[src/rtl/dmem_responder_pkg.sv]
// Shared types and defaults for the data-memory responder: FSM states,
// request kinds and the per-transaction record latched at acceptance.
package dmem_responder_pkg;

    localparam int DEFAULT_DEPTH_WORDS = 32;
    localparam int DEFAULT_WAIT_STATES = 2;
    localparam int WAIT_CNT_W          = 4;   // holds the largest legal WAIT_STATES (15)

    typedef enum logic [1:0] {
        ST_IDLE = 2'd0,
        ST_WAIT = 2'd1,
        ST_RESP = 2'd2
    } state_t;

    typedef enum logic {
        REQ_READ  = 1'b0,
        REQ_WRITE = 1'b1
    } req_type_t;

    typedef struct packed {
        req_type_t   kind;
        logic        reject;
        logic [31:0] wdata;
    } req_info_t;

    // A request is refused when both strobes are set, the address is not
    // word aligned, or the word index lies beyond the storage array.
    function automatic logic is_rejected(input logic        rd,
                                         input logic        wr,
                                         input logic [31:0] addr,
                                         input logic [31:0] depth_words);
        return (rd & wr)
             | (addr[1:0] != 2'b00)
             | ({2'b00, addr[31:2]} >= depth_words);
    endfunction

endpackage

[src/rtl/dmem_responder_if.sv]
// Processor-side data-memory bus: request strobes, address and store data
// toward the responder; load data and the ready/busy/err status back.
interface dmem_responder_if;

    logic        mem_read;
    logic        mem_write;
    logic [31:0] addr;
    logic [31:0] write_data;
    logic [31:0] read_data;
    logic        ready;
    logic        busy;
    logic        err;

    modport master (
        output mem_read, mem_write, addr, write_data,
        input  read_data, ready, busy, err
    );

    modport slave (
        input  mem_read, mem_write, addr, write_data,
        output read_data, ready, busy, err
    );

endinterface

[src/rtl/dmem_wait_counter.sv]
// Wait-state down-counter: loaded on request acceptance, decremented while the
// responder waits, flagging the cycle in which the count runs out.
module dmem_wait_counter #(
    parameter int WIDTH = 4
) (
    input  logic             clk,
    input  logic             rst_n,
    input  logic             i_load,
    input  logic             i_dec,
    input  logic [WIDTH-1:0] i_load_value,
    output logic             o_zero
);

    logic [WIDTH-1:0] r_count;

    always_ff @(posedge clk) begin
        // NOTE: clocked state uses non-blocking assignments so every register
        // samples pre-edge values regardless of block ordering.
        if (!rst_n) begin
            r_count <= '0;
        end else if (i_load) begin
            r_count <= i_load_value;
        end else if (i_dec && (r_count != '0)) begin
            r_count <= r_count - 1'b1;
        end
    end

    // High when the count is at zero or reaches zero on this decrement, so the
    // responder can leave WAIT exactly as the count expires.
    assign o_zero = (r_count <= WIDTH'(1));

endmodule

[src/rtl/dmem_responder.sv]
// Word-addressed data memory with a fixed number of wait states per access,
// answering one load or store at a time with a single-cycle ready pulse.
module dmem_responder
    import dmem_responder_pkg::*;
#(
    parameter int DEPTH_WORDS = DEFAULT_DEPTH_WORDS,
    parameter int WAIT_STATES = DEFAULT_WAIT_STATES
) (
    input  logic             clk,
    input  logic             rst_n,
    dmem_responder_if.slave  bus
);

    localparam int                    IDX_W       = (DEPTH_WORDS > 1) ? $clog2(DEPTH_WORDS) : 1;
    localparam logic [31:0]           DEPTH_LIMIT = 32'(DEPTH_WORDS);
    localparam logic [WAIT_CNT_W-1:0] WAIT_LOAD   = WAIT_CNT_W'(WAIT_STATES);

    if (WAIT_STATES < 0 || WAIT_STATES > 15) begin : g_bad_wait_states
        $error("dmem_responder: WAIT_STATES must lie in 0..15");
    end

    state_t           r_state;
    state_t           w_next_state;
    req_info_t        r_req;
    req_info_t        w_in_req;
    req_info_t        w_cur_req;
    logic [IDX_W-1:0] r_idx;
    logic [IDX_W-1:0] w_in_idx;
    logic [IDX_W-1:0] w_cur_idx;
    logic [31:0]      r_mem [DEPTH_WORDS];
    logic [31:0]      r_read_data;
    logic             w_req_strobe;
    logic             w_accept;
    logic             w_enter_resp;
    logic             w_cnt_load;
    logic             w_cnt_dec;
    logic             w_cnt_zero;

    // Incoming request, decoded every cycle but only latched on acceptance.
    assign w_req_strobe = bus.mem_read | bus.mem_write;
    assign w_in_idx     = bus.addr[IDX_W+1:2];

    always_comb begin
        w_in_req.kind   = bus.mem_write ? REQ_WRITE : REQ_READ;
        w_in_req.reject = is_rejected(bus.mem_read, bus.mem_write, bus.addr, DEPTH_LIMIT);
        w_in_req.wdata  = bus.write_data;
    end

    // With zero wait states RESP is entered on the accepting edge itself, so
    // the access must use the live request rather than the not-yet-latched one.
    assign w_cur_req = (r_state == ST_IDLE) ? w_in_req : r_req;
    assign w_cur_idx = (r_state == ST_IDLE) ? w_in_idx : r_idx;

    dmem_wait_counter #(
        .WIDTH        (WAIT_CNT_W)
    ) u_wait_counter (
        .clk          (clk),
        .rst_n        (rst_n),
        .i_load       (w_cnt_load),
        .i_dec        (w_cnt_dec),
        .i_load_value (WAIT_LOAD),
        .o_zero       (w_cnt_zero)
    );

    always_ff @(posedge clk) begin
        if (!rst_n) begin
            r_state <= ST_IDLE;
        end else begin
            r_state <= w_next_state;
        end
    end

    always_comb begin
        // NOTE: every output of this block gets a default first, so no path
        // leaves a signal unassigned and no latch is inferred.
        w_next_state = r_state;
        w_accept     = 1'b0;
        w_cnt_load   = 1'b0;
        w_cnt_dec    = 1'b0;
        case (r_state)
            ST_IDLE: begin
                if (w_req_strobe) begin
                    w_accept     = 1'b1;
                    w_cnt_load   = 1'b1;
                    w_next_state = (WAIT_STATES == 0) ? ST_RESP : ST_WAIT;
                end
            end
            ST_WAIT: begin
                w_cnt_dec = 1'b1;
                if (w_cnt_zero) begin
                    w_next_state = ST_RESP;
                end
            end
            ST_RESP: begin
                w_next_state = ST_IDLE;
            end
            default: begin
                w_next_state = ST_IDLE;
            end
        endcase
    end

    assign w_enter_resp = (w_next_state == ST_RESP) && (r_state != ST_RESP);

    always_ff @(posedge clk) begin
        if (!rst_n) begin
            r_req <= '0;
            r_idx <= '0;
        end else if (w_accept) begin
            r_req <= w_in_req;
            r_idx <= w_in_idx;
        end
    end

    // The access happens on the edge into RESP so load data is already valid
    // while ready is high; a rejected request touches neither array nor data.
    always_ff @(posedge clk) begin
        if (!rst_n) begin
            // NOTE: the array is cleared by reset, which forces a flop-based
            // implementation rather than a RAM macro.
            for (int i = 0; i < DEPTH_WORDS; i++) begin
                r_mem[i] <= '0;
            end
            r_read_data <= '0;
        end else if (w_enter_resp && !w_cur_req.reject) begin
            if (w_cur_req.kind == REQ_WRITE) begin
                r_mem[w_cur_idx] <= w_cur_req.wdata;
            end else begin
                r_read_data <= r_mem[w_cur_idx];
            end
        end
    end

    assign bus.ready     = (r_state == ST_RESP);
    assign bus.busy      = (r_state != ST_IDLE);
    assign bus.err       = (r_state == ST_RESP) & r_req.reject;
    assign bus.read_data = r_read_data;

endmodule

[src/flat_wrapper.sv]
// flat-port wrapper written by rule: the top's interface ports become plain ports
module dmem_responder_flat import dmem_responder_pkg::*;
#(
    parameter int DEPTH_WORDS = DEFAULT_DEPTH_WORDS,
    parameter int WAIT_STATES = DEFAULT_WAIT_STATES
)
  (clk, rst_n, bus_mem_read, bus_mem_write, bus_addr, bus_write_data, bus_read_data, bus_ready, bus_busy, bus_err);
  dmem_responder_if bus_i ();
  input  logic clk;
  input  logic rst_n;
  input wire logic [$bits(bus_i.mem_read)-1:0] bus_mem_read;
  input wire logic [$bits(bus_i.mem_write)-1:0] bus_mem_write;
  input wire logic [$bits(bus_i.addr)-1:0] bus_addr;
  input wire logic [$bits(bus_i.write_data)-1:0] bus_write_data;
  output wire logic [$bits(bus_i.read_data)-1:0] bus_read_data;
  output wire logic [$bits(bus_i.ready)-1:0] bus_ready;
  output wire logic [$bits(bus_i.busy)-1:0] bus_busy;
  output wire logic [$bits(bus_i.err)-1:0] bus_err;
  assign bus_i.mem_read = bus_mem_read;
  assign bus_i.mem_write = bus_mem_write;
  assign bus_i.addr = bus_addr;
  assign bus_i.write_data = bus_write_data;
  assign bus_read_data = bus_i.read_data;
  assign bus_ready = bus_i.ready;
  assign bus_busy = bus_i.busy;
  assign bus_err = bus_i.err;
  dmem_responder #(.DEPTH_WORDS(DEPTH_WORDS), .WAIT_STATES(WAIT_STATES)) u_core (.clk(clk), .rst_n(rst_n), .bus(bus_i));
endmodule
[config.mk]
export PLATFORM = ihp-sg13g2
export DESIGN_NAME = dmem_responder_flat
export DESIGN_NICKNAME = d
export VERILOG_FILES = /design/src/rtl/dmem_responder_pkg.sv /design/src/rtl/dmem_responder_if.sv /design/src/rtl/dmem_wait_counter.sv /design/src/rtl/dmem_responder.sv /design/src/flat_wrapper.sv
export SDC_FILE = /design/constraint.sdc
export NUM_CORES = 2
export LEC_CHECK = 0
export BUFFER_PORTS_ARGS = -buffer_cell sg13g2_buf_2
export CAP_MARGIN = 20
export CORE_MARGIN = 30
export CORE_UTILIZATION = 25
export CTS_BUF_LIST = sg13g2_buf_4 sg13g2_buf_8 sg13g2_buf_16
export CTS_CLUSTER_SIZE = 5
export DETAILED_ROUTE_END_ITERATION = 10
export PLACE_DENSITY = 0.5
export SYNTH_ARGS = -nofsm -noshare
export SYNTH_HDL_FRONTEND = slang
export SYNTH_SLANG_ARGS = --single-unit
[constraint.sdc]
create_clock -name clk -period 2 [get_ports clk]
set_clock_uncertainty 0.1 [all_clocks]
set_input_delay 0.5 -clock clk [delete_from_list [all_inputs] [get_ports clk]]
set_output_delay 0.5 -clock clk [all_outputs]
set_load 0.005 [all_outputs]
[ihp-sg13g2_excerpts/config.mk]
# Some lines of ihp-sg13g2/config.mk
# The design's config.mk overrides what is set with ?=.
export DONT_USE_CELLS += \
sg13g2_lgcp_1 \
sg13g2_sighold \
sg13g2_slgcp_1 \
sg13g2_dfrbp_2
export CORE_MARGIN ?= 17.5
export PLACE_DENSITY ?= 0.65
export MIN_ROUTING_LAYER    ?= Metal2
export MAX_ROUTING_LAYER    ?= Metal5
[ihp-sg13g2_excerpts/tech.lef]
# Some lines of ihp-sg13g2/lef/sg13g2_tech.lef
LAYER Metal2
  TYPE ROUTING ;
  DIRECTION VERTICAL ;
  PITCH 0.48 ;
  WIDTH 0.20 ;
END Metal2
LAYER Metal3
  TYPE ROUTING ;
  DIRECTION HORIZONTAL ;
  PITCH 0.42 ;
  WIDTH 0.20 ;
END Metal3
LAYER Metal4
  TYPE ROUTING ;
  DIRECTION VERTICAL ;
  PITCH 0.48 ;
  WIDTH 0.20 ;
END Metal4
LAYER Metal5
  TYPE ROUTING ;
  DIRECTION HORIZONTAL ;
  PITCH 0.42 ;
  WIDTH 0.20 ;
END Metal5
# Some lines of ihp-sg13g2/lef/sg13g2_stdcell.lef
SITE CoreSite
  CLASS CORE ;
  SIZE 0.48 BY 3.78 ;
END CoreSite
[ihp-sg13g2_excerpts/setRC.tcl]
# Some lines of ihp-sg13g2/setRC.tcl
# kohm/um and pF/um, for estimates until the routed wires are extracted.
set_layer_rc -layer Metal2 -resistance 2.53519E-03 -capacitance 1.69121E-04
set_layer_rc -layer Metal3 -resistance 1.54329E-03 -capacitance 1.82832E-04
set_layer_rc -layer Metal4 -resistance 6.31424E-04 -capacitance 1.66454E-04
set_layer_rc -layer Metal5 -resistance 6.84051E-04 -capacitance 8.57431E-05
set_wire_rc -signal -resistance 2.07259E-03 -capacitance 1.73072E-04
set_wire_rc -clock -resistance 2.48603E-03 -capacitance 1.44812E-04
[ihp-sg13g2_excerpts/cells.lib]
/* An excerpt, not the whole library; the values are those that the flow read. It holds, for a
   selection of cell families, the type with the most instances after synthesis. It also covers part
   of the worst setup path after synthesis. Delay tables are given for some arcs of that path, cut
   to the rows and columns near its slews and loads. Of an arc's conditions, only those that set its
   delay on the path are kept. The other tables are samples, cut to their first index points. Other
   cells, attributes and tables are omitted. */
/* ihp-sg13g2/lib/sg13g2_stdcell_typ_1p20V_25C.lib */
library (sg13g2_stdcell_typ_1p20V_25C) {
  delay_model : table_lookup;
  capacitive_load_unit (1,pf);
  leakage_power_unit : "1pW";
  time_unit : "1ns";
  voltage_unit : "1V";
  input_threshold_pct_fall : 50;
  input_threshold_pct_rise : 50;
  nom_temperature : 25;
  nom_voltage : 1.2;
  output_threshold_pct_fall : 50;
  output_threshold_pct_rise : 50;
  slew_lower_threshold_pct_fall : 20;
  slew_lower_threshold_pct_rise : 20;
  slew_upper_threshold_pct_fall : 80;
  slew_upper_threshold_pct_rise : 80;
  operating_conditions (sg13g2_stdcell_typ_1p20V_25C) {
    process : 1;
    temperature : 25;
    voltage : 1.2;
  }
  power_lut_template (POWER_7x7ds1) {
    variable_1 : input_transition_time;
    variable_2 : total_output_net_capacitance;
  }
  lu_table_template (TIMING_DELAY_7x7ds1) {
    variable_1 : input_net_transition;
    variable_2 : total_output_net_capacitance;
  }
  power_lut_template (passive_POWER_7x1ds1) {
    variable_1 : input_transition_time;
  }
  cell (sg13g2_a21oi_1) {
    area : 9.072;
    pin (Y) {
      direction : "output";
      function : "!((A1*A2)+B1)";
      timing () {
        related_pin : "A1";
        timing_sense : negative_unate;
        timing_type : combinational;
        cell_fall (TIMING_DELAY_7x7ds1) {
          index_1 ("0.0186, 0.0966");
          index_2 ("0.001, 0.0234");
          values ( \
            "0.0394872, 0.134277", \
            "0.0686326, 0.176287" \
          );
        }
      }
    }
    pin (A1) {
      direction : "input";
      capacitance : 0.00301392;
    }
    pin (A2) {
      direction : "input";
      capacitance : 0.00304949;
    }
    pin (B1) {
      direction : "input";
      capacitance : 0.00287829;
    }
  }
  cell (sg13g2_a22oi_1) {
    area : 10.8486;
    cell_leakage_power : 138.865;
    pin (Y) {
      direction : "output";
      function : "!((A1*A2)+(B1*B2))";
      timing () {
        related_pin : "A2";
        timing_sense : negative_unate;
        timing_type : combinational;
        when : "(A1 * B1)";
        cell_rise (TIMING_DELAY_7x7ds1) {
          index_1 ("0.0186, 0.0966");
          index_2 ("0.001, 0.0234, 0.039");
          values ( \
            "0.0613914, 0.19217, 0.281642", \
            "0.0914372, 0.225951, 0.315976" \
          );
        }
      }
    }
    pin (A1) {
      direction : "input";
      capacitance : 0.00310361;
    }
    pin (A2) {
      direction : "input";
      capacitance : 0.00309569;
    }
    pin (B1) {
      direction : "input";
      capacitance : 0.00303787;
    }
    pin (B2) {
      direction : "input";
      capacitance : 0.00301539;
    }
  }
  cell (sg13g2_buf_2) {
    area : 9.072;
    pin (X) {
      direction : "output";
      function : "A";
      timing () {
        related_pin : "A";
        timing_sense : positive_unate;
        timing_type : combinational;
        cell_fall (TIMING_DELAY_7x7ds1) {
          index_1 ("0.0186, 0.0966, 0.174");
          index_2 ("0.001, 0.0468, 0.078");
          values ( \
            "0.0610477, 0.122568, 0.157706", \
            "0.0973287, 0.160149, 0.195372", \
            "0.121182, 0.185907, 0.221283" \
          );
        }
      }
    }
    pin (A) {
      direction : "input";
      capacitance : 0.00261926;
    }
  }
  cell (sg13g2_dfrbpq_1) {
    area : 48.9888;
    cell_leakage_power : 510.516;
    pin (Q) {
      direction : "output";
      function : "IQ";
    }
    pin (CLK) {
      direction : "input";
      capacitance : 0.00276968;
      internal_power () {
        rise_power (passive_POWER_7x1ds1) {
          index_1 ("0.0186, 0.0966, 0.174");
          values ( \
            "0.0110468, 0.0106605, 0.0106869" \
          );
        }
      }
    }
    pin (D) {
      direction : "input";
      capacitance : 0.00141962;
    }
    pin (RESET_B) {
      direction : "input";
      capacitance : 0.00508666;
    }
    ff (IQ,IQN) {
      clear : "RESET_B'";
      clocked_on : "CLK";
      next_state : "D";
    }
  }
  cell (sg13g2_mux2_1) {
    area : 18.144;
    pin (X) {
      direction : "output";
      function : "(!S*A0)+(S*A1)";
      timing () {
        related_pin : "A0";
        timing_sense : positive_unate;
        timing_type : combinational;
        cell_fall (TIMING_DELAY_7x7ds1) {
          index_1 ("0.0186, 0.0966");
          index_2 ("0.001, 0.0234");
          values ( \
            "0.0971854, 0.171616", \
            "0.128783, 0.204304" \
          );
        }
      }
    }
    pin (A0) {
      direction : "input";
      capacitance : 0.00278055;
    }
    pin (A1) {
      direction : "input";
      capacitance : 0.00288461;
    }
    pin (S) {
      direction : "input";
      capacitance : 0.00505031;
    }
  }
  cell (sg13g2_nand3_1) {
    area : 9.072;
    cell_leakage_power : 87.1848;
    pin (Y) {
      direction : "output";
      function : "!(A*B*C)";
    }
    pin (A) {
      direction : "input";
      capacitance : 0.00287977;
    }
    pin (B) {
      direction : "input";
      capacitance : 0.00300949;
    }
    pin (C) {
      direction : "input";
      capacitance : 0.00297917;
    }
  }
  cell (sg13g2_nor2b_1) {
    area : 9.072;
    pin (Y) {
      direction : "output";
      function : "!(A+!B_N)";
      timing () {
        related_pin : "B_N";
        timing_sense : positive_unate;
        timing_type : combinational;
        cell_fall (TIMING_DELAY_7x7ds1) {
          index_1 ("0.0186, 0.0966");
          index_2 ("0.001, 0.0234");
          values ( \
            "0.0589287, 0.112919", \
            "0.0923238, 0.147495" \
          );
        }
      }
    }
    pin (A) {
      direction : "input";
      capacitance : 0.00292348;
    }
    pin (B_N) {
      direction : "input";
      capacitance : 0.00226593;
    }
  }
  cell (sg13g2_nor3_2) {
    area : 16.3296;
    pin (Y) {
      direction : "output";
      function : "!(A+B+C)";
      timing () {
        related_pin : "B";
        timing_sense : negative_unate;
        timing_type : combinational;
        cell_rise (TIMING_DELAY_7x7ds1) {
          index_1 ("0.0186, 0.0966");
          index_2 ("0.001, 0.0468, 0.078");
          values ( \
            "0.0646975, 0.269395, 0.406645", \
            "0.0892436, 0.298488, 0.43628" \
          );
        }
      }
    }
    pin (A) {
      direction : "input";
      capacitance : 0.00575969;
    }
    pin (B) {
      direction : "input";
      capacitance : 0.0057518;
    }
    pin (C) {
      direction : "input";
      capacitance : 0.00557185;
    }
  }
  cell (sg13g2_o21ai_1) {
    area : 9.072;
    cell_leakage_power : 126.64;
    pin (Y) {
      direction : "output";
      function : "!((A1+A2)*B1)";
      internal_power () {
        related_pin : "B1";
        rise_power (POWER_7x7ds1) {
          index_1 ("0.0186, 0.0966, 0.174");
          index_2 ("0.001, 0.0234, 0.039");
          values ( \
            "0.00172614, 0.00224959, 0.00224182", \
            "0.00156982, 0.00200902, 0.00204874", \
            "0.00172095, 0.00186158, 0.00200056" \
          );
        }
      }
    }
    pin (A1) {
      direction : "input";
      capacitance : 0.00337155;
    }
    pin (A2) {
      direction : "input";
      capacitance : 0.0033406;
    }
    pin (B1) {
      direction : "input";
      capacitance : 0.00320963;
    }
  }
  cell (sg13g2_or4_1) {
    area : 14.5152;
    pin (X) {
      direction : "output";
      function : "(A+B+C+D)";
      timing () {
        related_pin : "A";
        timing_sense : positive_unate;
        timing_type : combinational;
        cell_fall (TIMING_DELAY_7x7ds1) {
          index_1 ("0.0186, 0.0966");
          index_2 ("0.001, 0.0234, 0.039");
          values ( \
            "0.186325, 0.273292, 0.314355", \
            "0.21251, 0.299456, 0.341238" \
          );
        }
      }
    }
    pin (A) {
      direction : "input";
      capacitance : 0.00258785;
    }
    pin (B) {
      direction : "input";
      capacitance : 0.00249715;
    }
    pin (C) {
      direction : "input";
      capacitance : 0.00246439;
    }
    pin (D) {
      direction : "input";
      capacitance : 0.00238229;
    }
  }
}
=== Word level (Yosys, flattened, before mapping) ===
Memory sizes are Yosys's and may differ from the RTL's. A register that Yosys moved wholly into a read port is not among the register bits.
Index checks and enable logic that the tools add are counted.

* Register bits after elaboration: 45
* RAM bits: 1,024
* Memories kept: 1
* Input port bits: 68

{| class="wikitable"
|+ Memories
! name !! depth !! bits a word !! rd ports !! clocked after Yosys merged registers in !! write ports !! RTL line !! source
|-
| u_core.r_mem || 32 || 32 || 1 || 1 || 32 || dmem_responder.sv:30 || <nowiki>logic [31:0] r_mem [DEPTH_WORDS];</nowiki>
|}

* Mux-type cells: 19
* Magnitude comparators: 2
* Equal/unequal tests: 4
* Reduce and logical (&&, ||, !) cells: 13
* Bitwise gates (word level): 7
* Add/subtract/negate cells: 1

{| class="wikitable"
|+ Operators by type and width
! kind !! count
|-
| two-way mux 34 bit || 1
|-
| two-way mux 32 bit || 1
|-
| OR reduction 32 bit || 1
|-
| >= comparator 30 x 6 -> 1 bit, second input constant || 1
|-
| two-way mux 1 bit || 10
|-
| two-way mux 5 bit || 2
|-
| two-way mux 2 bit || 4
|-
| nonzero test 2 bit || 3
|-
| equality test 2 bit, second input constant || 2
|-
| <= comparator 4 x 1 -> 1 bit, second input constant || 1
|-
| case mux 2 bit (2 select lines) || 1
|-
| nonzero test 4 bit || 1
|-
| subtractor 4 x 1 -> 4 bit, second input constant || 1
|-
| logical AND 1 bit || 3
|-
| bitwise OR 1 bit || 3
|-
| AND 1 bit || 2
|-
| equality test 2 x 1 -> 1 bit, second input constant || 1
|-
| logical NOT 1 bit || 2
|-
| logical NOT 2 bit || 1
|-
| inequality test 2 bit, second input constant || 1
|-
| NOT 1 bit || 2
|-
| AND reduction 2 bit || 1
|-
| OR reduction 2 bit || 1
|}

=== Longest topological paths before layout ===
* Depth in word-level cells: 11
* Mapped depth: 13
* Mapped depth without buffers: 8

=== By module ===
From an unflattened synthesis, not the netlist that was laid out.

* Cell total of the unflattened synthesis: 5,006
* Area total of the unflattened synthesis: 95,111.4 um2

{| class="wikitable"
|+ Modules (own cells, without submodules)
! module !! instances !! cells an instance !! area an instance (um2)
|-
| dmem_responder || 1 || 4,976 || 94,683.2
|-
| dmem_wait_counter || 1 || 30 || 428.2
|}

=== Worst setup path after synthesis ===
No wires, ideal clock.

* Kind: input to register
* Start: input bus_addr[2]
* End: register u_core.r_read_data[25], in the netlist u_core.bus.read_data[25] (read register of u_core.r_mem)
* Arrival: 1,515 ps
* Buffers on the path: 4
* Stages on the path: 11
* Setup slack: 261 ps
* Cells stage by stage: buf_2 nor2b_1 mux2_1 buf_4 buf_8 buf_4 a22oi_1 a21oi_1 or4_1 nor3_2 a21oi_1

* Longest elaborated chain between the ends: 6
* Elaborated cells between the ends (all ways): 7
* Those cells by class: order compare (1); mux (2); bitwise (1); reduce/logical (3)

{| class="wikitable"
|+ Ends and longest elaborated chain
! item !! RTL line !! source
|-
| from (decl) || flat_wrapper.sv:13 || <nowiki>input wire logic [$bits(bus_i.addr)-1:0] bus_addr;</nowiki>
|-
| >= comparator 30 x 6 -> 1 bit || dmem_responder_pkg.sv:34 || <nowiki>| ({2'b00, addr[31:2]} >= depth_words);</nowiki>
|-
| bitwise OR 1 bit || dmem_responder_pkg.sv:34 ||
|-
| two-way mux 34 bit || dmem_responder.sv:51 || <nowiki>assign w_cur_req = (r_state == ST_IDLE) ? w_in_req : r_req;</nowiki>
|-
| logical NOT 1 bit || dmem_responder.sv:125 || <nowiki>end else if (w_enter_resp && !w_cur_req.reject) begin</nowiki>
|-
| logical AND 1 bit || dmem_responder.sv:125 ||
|-
| AND reduction 2 bit (no line) || n/a ||
|-
| to (decl) || dmem_responder.sv:31 || <nowiki>logic [31:0] r_read_data;</nowiki>
|}

Parallel ways exist; a longest one is shown, timed or not.
A chain may end at the register's enable or synchronous reset.

=== Final worst setup path ===
* Start: register u_core.r_state[1]
* End: register u_core.r_read_data[28], in the netlist u_core.bus.read_data[28] (read register of u_core.r_mem)

* Longest elaborated chain between the ends: 6
* Elaborated cells between the ends (all ways): 14
* Those cells by class: eq/ne (3); mux (5); bitwise (1); reduce/logical (5)

{| class="wikitable"
|+ Ends and longest elaborated chain
! item !! RTL line !! source
|-
| from (decl) || dmem_responder.sv:22 || <nowiki>state_t r_state;</nowiki>
|-
| from (signal assigned) || dmem_responder.sv:69 || <nowiki>r_state <= w_next_state;</nowiki>
|-
| equality test 2 x 1 -> 1 bit, or another cell as far along || dmem_responder.sv:80 || <nowiki>case (r_state)</nowiki>
|-
| case mux 2 bit (2 select lines) || dmem_responder.sv:80 ||
|-
| equality test 2 bit || dmem_responder.sv:103 || <nowiki>assign w_enter_resp = (w_next_state == ST_RESP) && (r_state != ST_RESP);</nowiki>
|-
| logical AND 1 bit || dmem_responder.sv:103 ||
|-
| logical AND 1 bit || dmem_responder.sv:125 ||
|-
| AND reduction 2 bit (no line) || n/a ||
|}

Parallel ways exist; a longest one is shown, timed or not.

=== Cells and area after synthesis, for the excerpt's cell types ===
{| class="wikitable"
|+ Cells by type
! cell type !! count !! total area (um2)
|-
| dfrbpq_1 || 1,101 || 53,936.7
|-
| o21ai_1 || 1,058 || 9,598.2
|-
| nand3_1 || 1,030 || 9,344.2
|-
| a22oi_1 || 513 || 5,565.3
|-
| a21oi_1 || 361 || 3,275.0
|-
| buf_2 || 60 || 544.3
|-
| nor3_2 || 34 || 555.2
|-
| or4_1 || 33 || 479.0
|-
| mux2_1 || 11 || 199.6
|-
| nor2b_1 || 5 || 45.4
|-
| other types (22) || 836 || 11,300.1
|-
| total || 5,042 || 94,842.9
|}

=== Cell delays on the worst setup path before layout ===
No wires, ideal clock.

* Kind: input to register
* Input arrival: 0.5000 ns

{| class="wikitable"
|+ Arcs
! cell type !! pins !! transitions !! input transition (ns) !! load (pF) !! cell delay (ns)
|-
| buf_2 || A->X || fall->fall || 0.0000 || 0.0134 || 0.0690
|-
| nor2b_1 || B_N->Y || fall->fall || 0.0332 || 0.0027 || 0.0694
|-
| mux2_1 || A0->X || fall->fall || 0.0234 || 0.0036 || 0.1076
|-
| buf_4 || A->X || fall->fall || 0.0368 || 0.0246 || 0.0876
|-
| buf_8 || A->X || fall->fall || 0.0341 || 0.0501 || 0.0878
|-
| buf_4 || A->X || fall->fall || 0.0346 || 0.0304 || 0.0906
|-
| a22oi_1 || A2->Y || fall->rise || 0.0382 || 0.0030 || 0.0806
|-
| a21oi_1 || A1->Y || rise->fall || 0.0680 || 0.0026 || 0.0652
|-
| or4_1 || A->X || fall->fall || 0.0446 || 0.0058 || 0.2135
|-
| nor3_2 || B->Y || fall->rise || 0.0509 || 0.0030 || 0.0838
|-
| a21oi_1 || A1->Y || rise->fall || 0.0672 || 0.0014 || 0.0596
|}

* Arrival: 1.5147 ns
* Required time: 1.7756 ns
* Setup slack: 0.2609 ns

==> qor.yml <==
routed_wl_microns: 257000
grt_overflow: 0
slew_violations: 0
outcome: "complete, but fails checks"
grt_pass1_wl_microns: 368000
die_y_microns: 676
vias: 44458
clock_latency_ns: 0.44
syn_area_sq_mm: 0.0949
synthMuxAreaShare_pct: 0.210
place.gp.congestion: 0.491
ys_seq_elements: 1101
finalCriticalPeriod_ns: 1.91
syn_inst: 5042
power_uw: 62400
synth-simple-area-share_pct: 13.1
ys_seq_area_share_pct: 56.9
hpwl_microns: 195000
cp.required_ns: 2.21
critPathSlowestCell: "or4_1"
crit_family: "buffers and inverters"
cts_tree: "done"
wire_per_inst_microns: 36.4
top_level_ports: 103
rsz0062_at_grt: "true"
grt_use_total_pct: 7.06
cp-end-kind: "register"
violations: "max-fanout violations"
timing.fmax_mhz: 524
diodes: 0
synth_compound_area_share_pct: 19.5
hp-class: "in2reg"
metal2Wirelength_microns: 129000
layout-drive-gt1-share_pct: 15.3
tns_ns: 0
clock_path_buffers: 4
metal4_length_microns: 5900
rows: 162
final_core_utilization_pct: 32.3
ys_types: 32
fp.dieArea_sq_mm: 0.457
slowest_delay_ns: 0.23
cts_buffers: 270
drt_iter0_drc: 2445
antenna_found_initial: 4
crit_start: "u_core.r_state[1]"
crit_type: "reg2reg"
post_dp_cell_area_sq_mm: 0.109
htreeDepth: 5
synthToLayoutAreaGrowth_pct: 28.3
port_buffers: 102
max_slew_margin_pct: 69.0
dr.max_layer_used: "Metal5"
start_util_pct: 25.2
finalHoldViolCount: 0
syn_area_per_cell_sq_um: 18.8
fillers: 24267
drc_errors: 0
drv_fanout: 1
min-delay-start: "bus_write_data[12]"
taps: 0
antenna_left: 0
setup_viol: 0
p_per_area_mw_per_mm2: 512
ir_worst_vdd_mv: 20.4
crit_path_max_fanout: 8
clk_pin_slew_ns: 0.02
crit_buf_inv: 7
r2r-start: "u_core.r_state[1]"
nets: 7127
worst_slew_pin_slew_ns: 0.777
worstPathCellList: "nor2_2 > buf_8 > inv_16 > buf_8 > mux2_1 > buf_8 > nand3_1 > buf_4 > buf_4 > buf_1 > a21oi_1 > or4_1 > nor3_2 > a21oi_1"
wl_metal3_microns: 122000
core_sq_mm: 0.377
max_cap_viol_count: 0
leakagePower_uw: 16.8
cp_common_cell: "buf_8"
startpoint_type: "register"
yosys_warnings: 1
cp.arrival_ns: 2.12
final_cell_mix: "dfrbpq_1 (1101), tiehi (1101), o21ai_1 (1058), nand3_1 (1030), buf_1 (593)"
cts_root_buf: "buf_16"
grt_pass1_vias: 45319
synth_comb_area_leader: "compound AO/OA/AOI/OAI gates"
vias_per_cell: 6.30
drt-pass1-iter-count: 5
finalCritPeriodShare_pct: 95.5
cts.sinks: 1101
grt_max_degree: 17
synthXorXnorAreaFrac_pct: 0
design_area_sq_mm: 0.122
die_x_microns: 676
-- tightest hold or removal path, stage by stage --
cell and delay [ns]:
buf_2 0.06, nand2_1 0.03, a21oi_1 0.05
-- synth_stat cells (all sizes together) --
library cell,count,area (sq um)
a21o,1,12.7
a21oi,361,3270
a22oi,513,5570
and2,35,318
and3,2,25.4
buf,668,9780
dfrbpq,1101,53900
inv,7,67.1
mux2,11,200
nand2,104,856
nand2b,8,99.8
nand3,1030,9340
nand3b,5,63.5
nand4,2,21.8
nor2,14,120
nor2b,9,96.2
nor3,70,882
nor4,8,87.1
o21ai,1058,9600
or3,1,12.7
or4,33,479
tiehi,1,7.26
-- report_power, final --
group | switching, uW | internal, uW
combinational | 2660 | 1320
clock | 8390 | 19800
sequential | 76.8 | 30100
total | 11100 | 51200
-- layer usage --
metal,global-route usage [%],up-vias
Metal4,0.0625,26
Metal3,12.3,878
Metal2,16.1,21106
Metal5,0,-
Metal1,-,22448
-- state kept, by name, indices dropped and copies added, names as in the netlist --
register,flops
u_core.r_req,34
u_core.bus.read_data,32
u_core.u_wait_counter.r_count,4
u_core.r_mem,1024
u_core.r_idx,5
u_core.r_state,2
-- per-stage QoR --
stage	setup slack, ns	instances	hold slack [ns]
floorplan	0.261	6142	0.167
global placement	-0.221	6769	0.176
detailed placement	-0.217	6769	0.180
CTS	0.00146	7049	0.0284
global route	-0.00924	7062	0.0183
finish	0.0908	7062	0.138
-- final cells by class --
type	count	area, sq um	area share [%]
Sequential cell	1101	53900	44.3
Multi-Input combinational cell	3265	31100	25.6
Timing Repair Buffer	1313	16200	13.3
Clock buffer	274	12400	10.2
Tie cell	1101	7990	6.56
Inverter	7	67.1	0.0551
Clock inverter	1	5.44	0.00447
-- final timing paths --
| kind | to | slack (ns) | depth (start not counted) |
|---|---|---|---|
| setup / recovery | u_core.bus.read_data[28] | 0.09 | 14 |
| hold / removal | u_core.r_req[12] | 0.14 | 3 |
| setup reg to reg | u_core.bus.read_data[28] | 0.09 | 14 |
| hold reg to reg | u_core.r_mem[25][7] | 0.18 | 2 |
-- what timing repair did --
action / 4_1_cts / 5_1_grt
hold buffers: 0 / 0
hold endpoints to repair: 0 / 0
pin swaps: 1 / 27
setup endpoints to repair: 112 / 172
gates resized for setup: 4 / 25
setup buffers: 5 / 13
-- cell families after synthesis --
group | after synthesis
DFF | 1101
other | 1
buffers and inverters | 675
and+or+nand+nor | 1321
muxes | 11
AOI/OAI and AO/OA | 1933
Power figures use the tool's default switching activity.
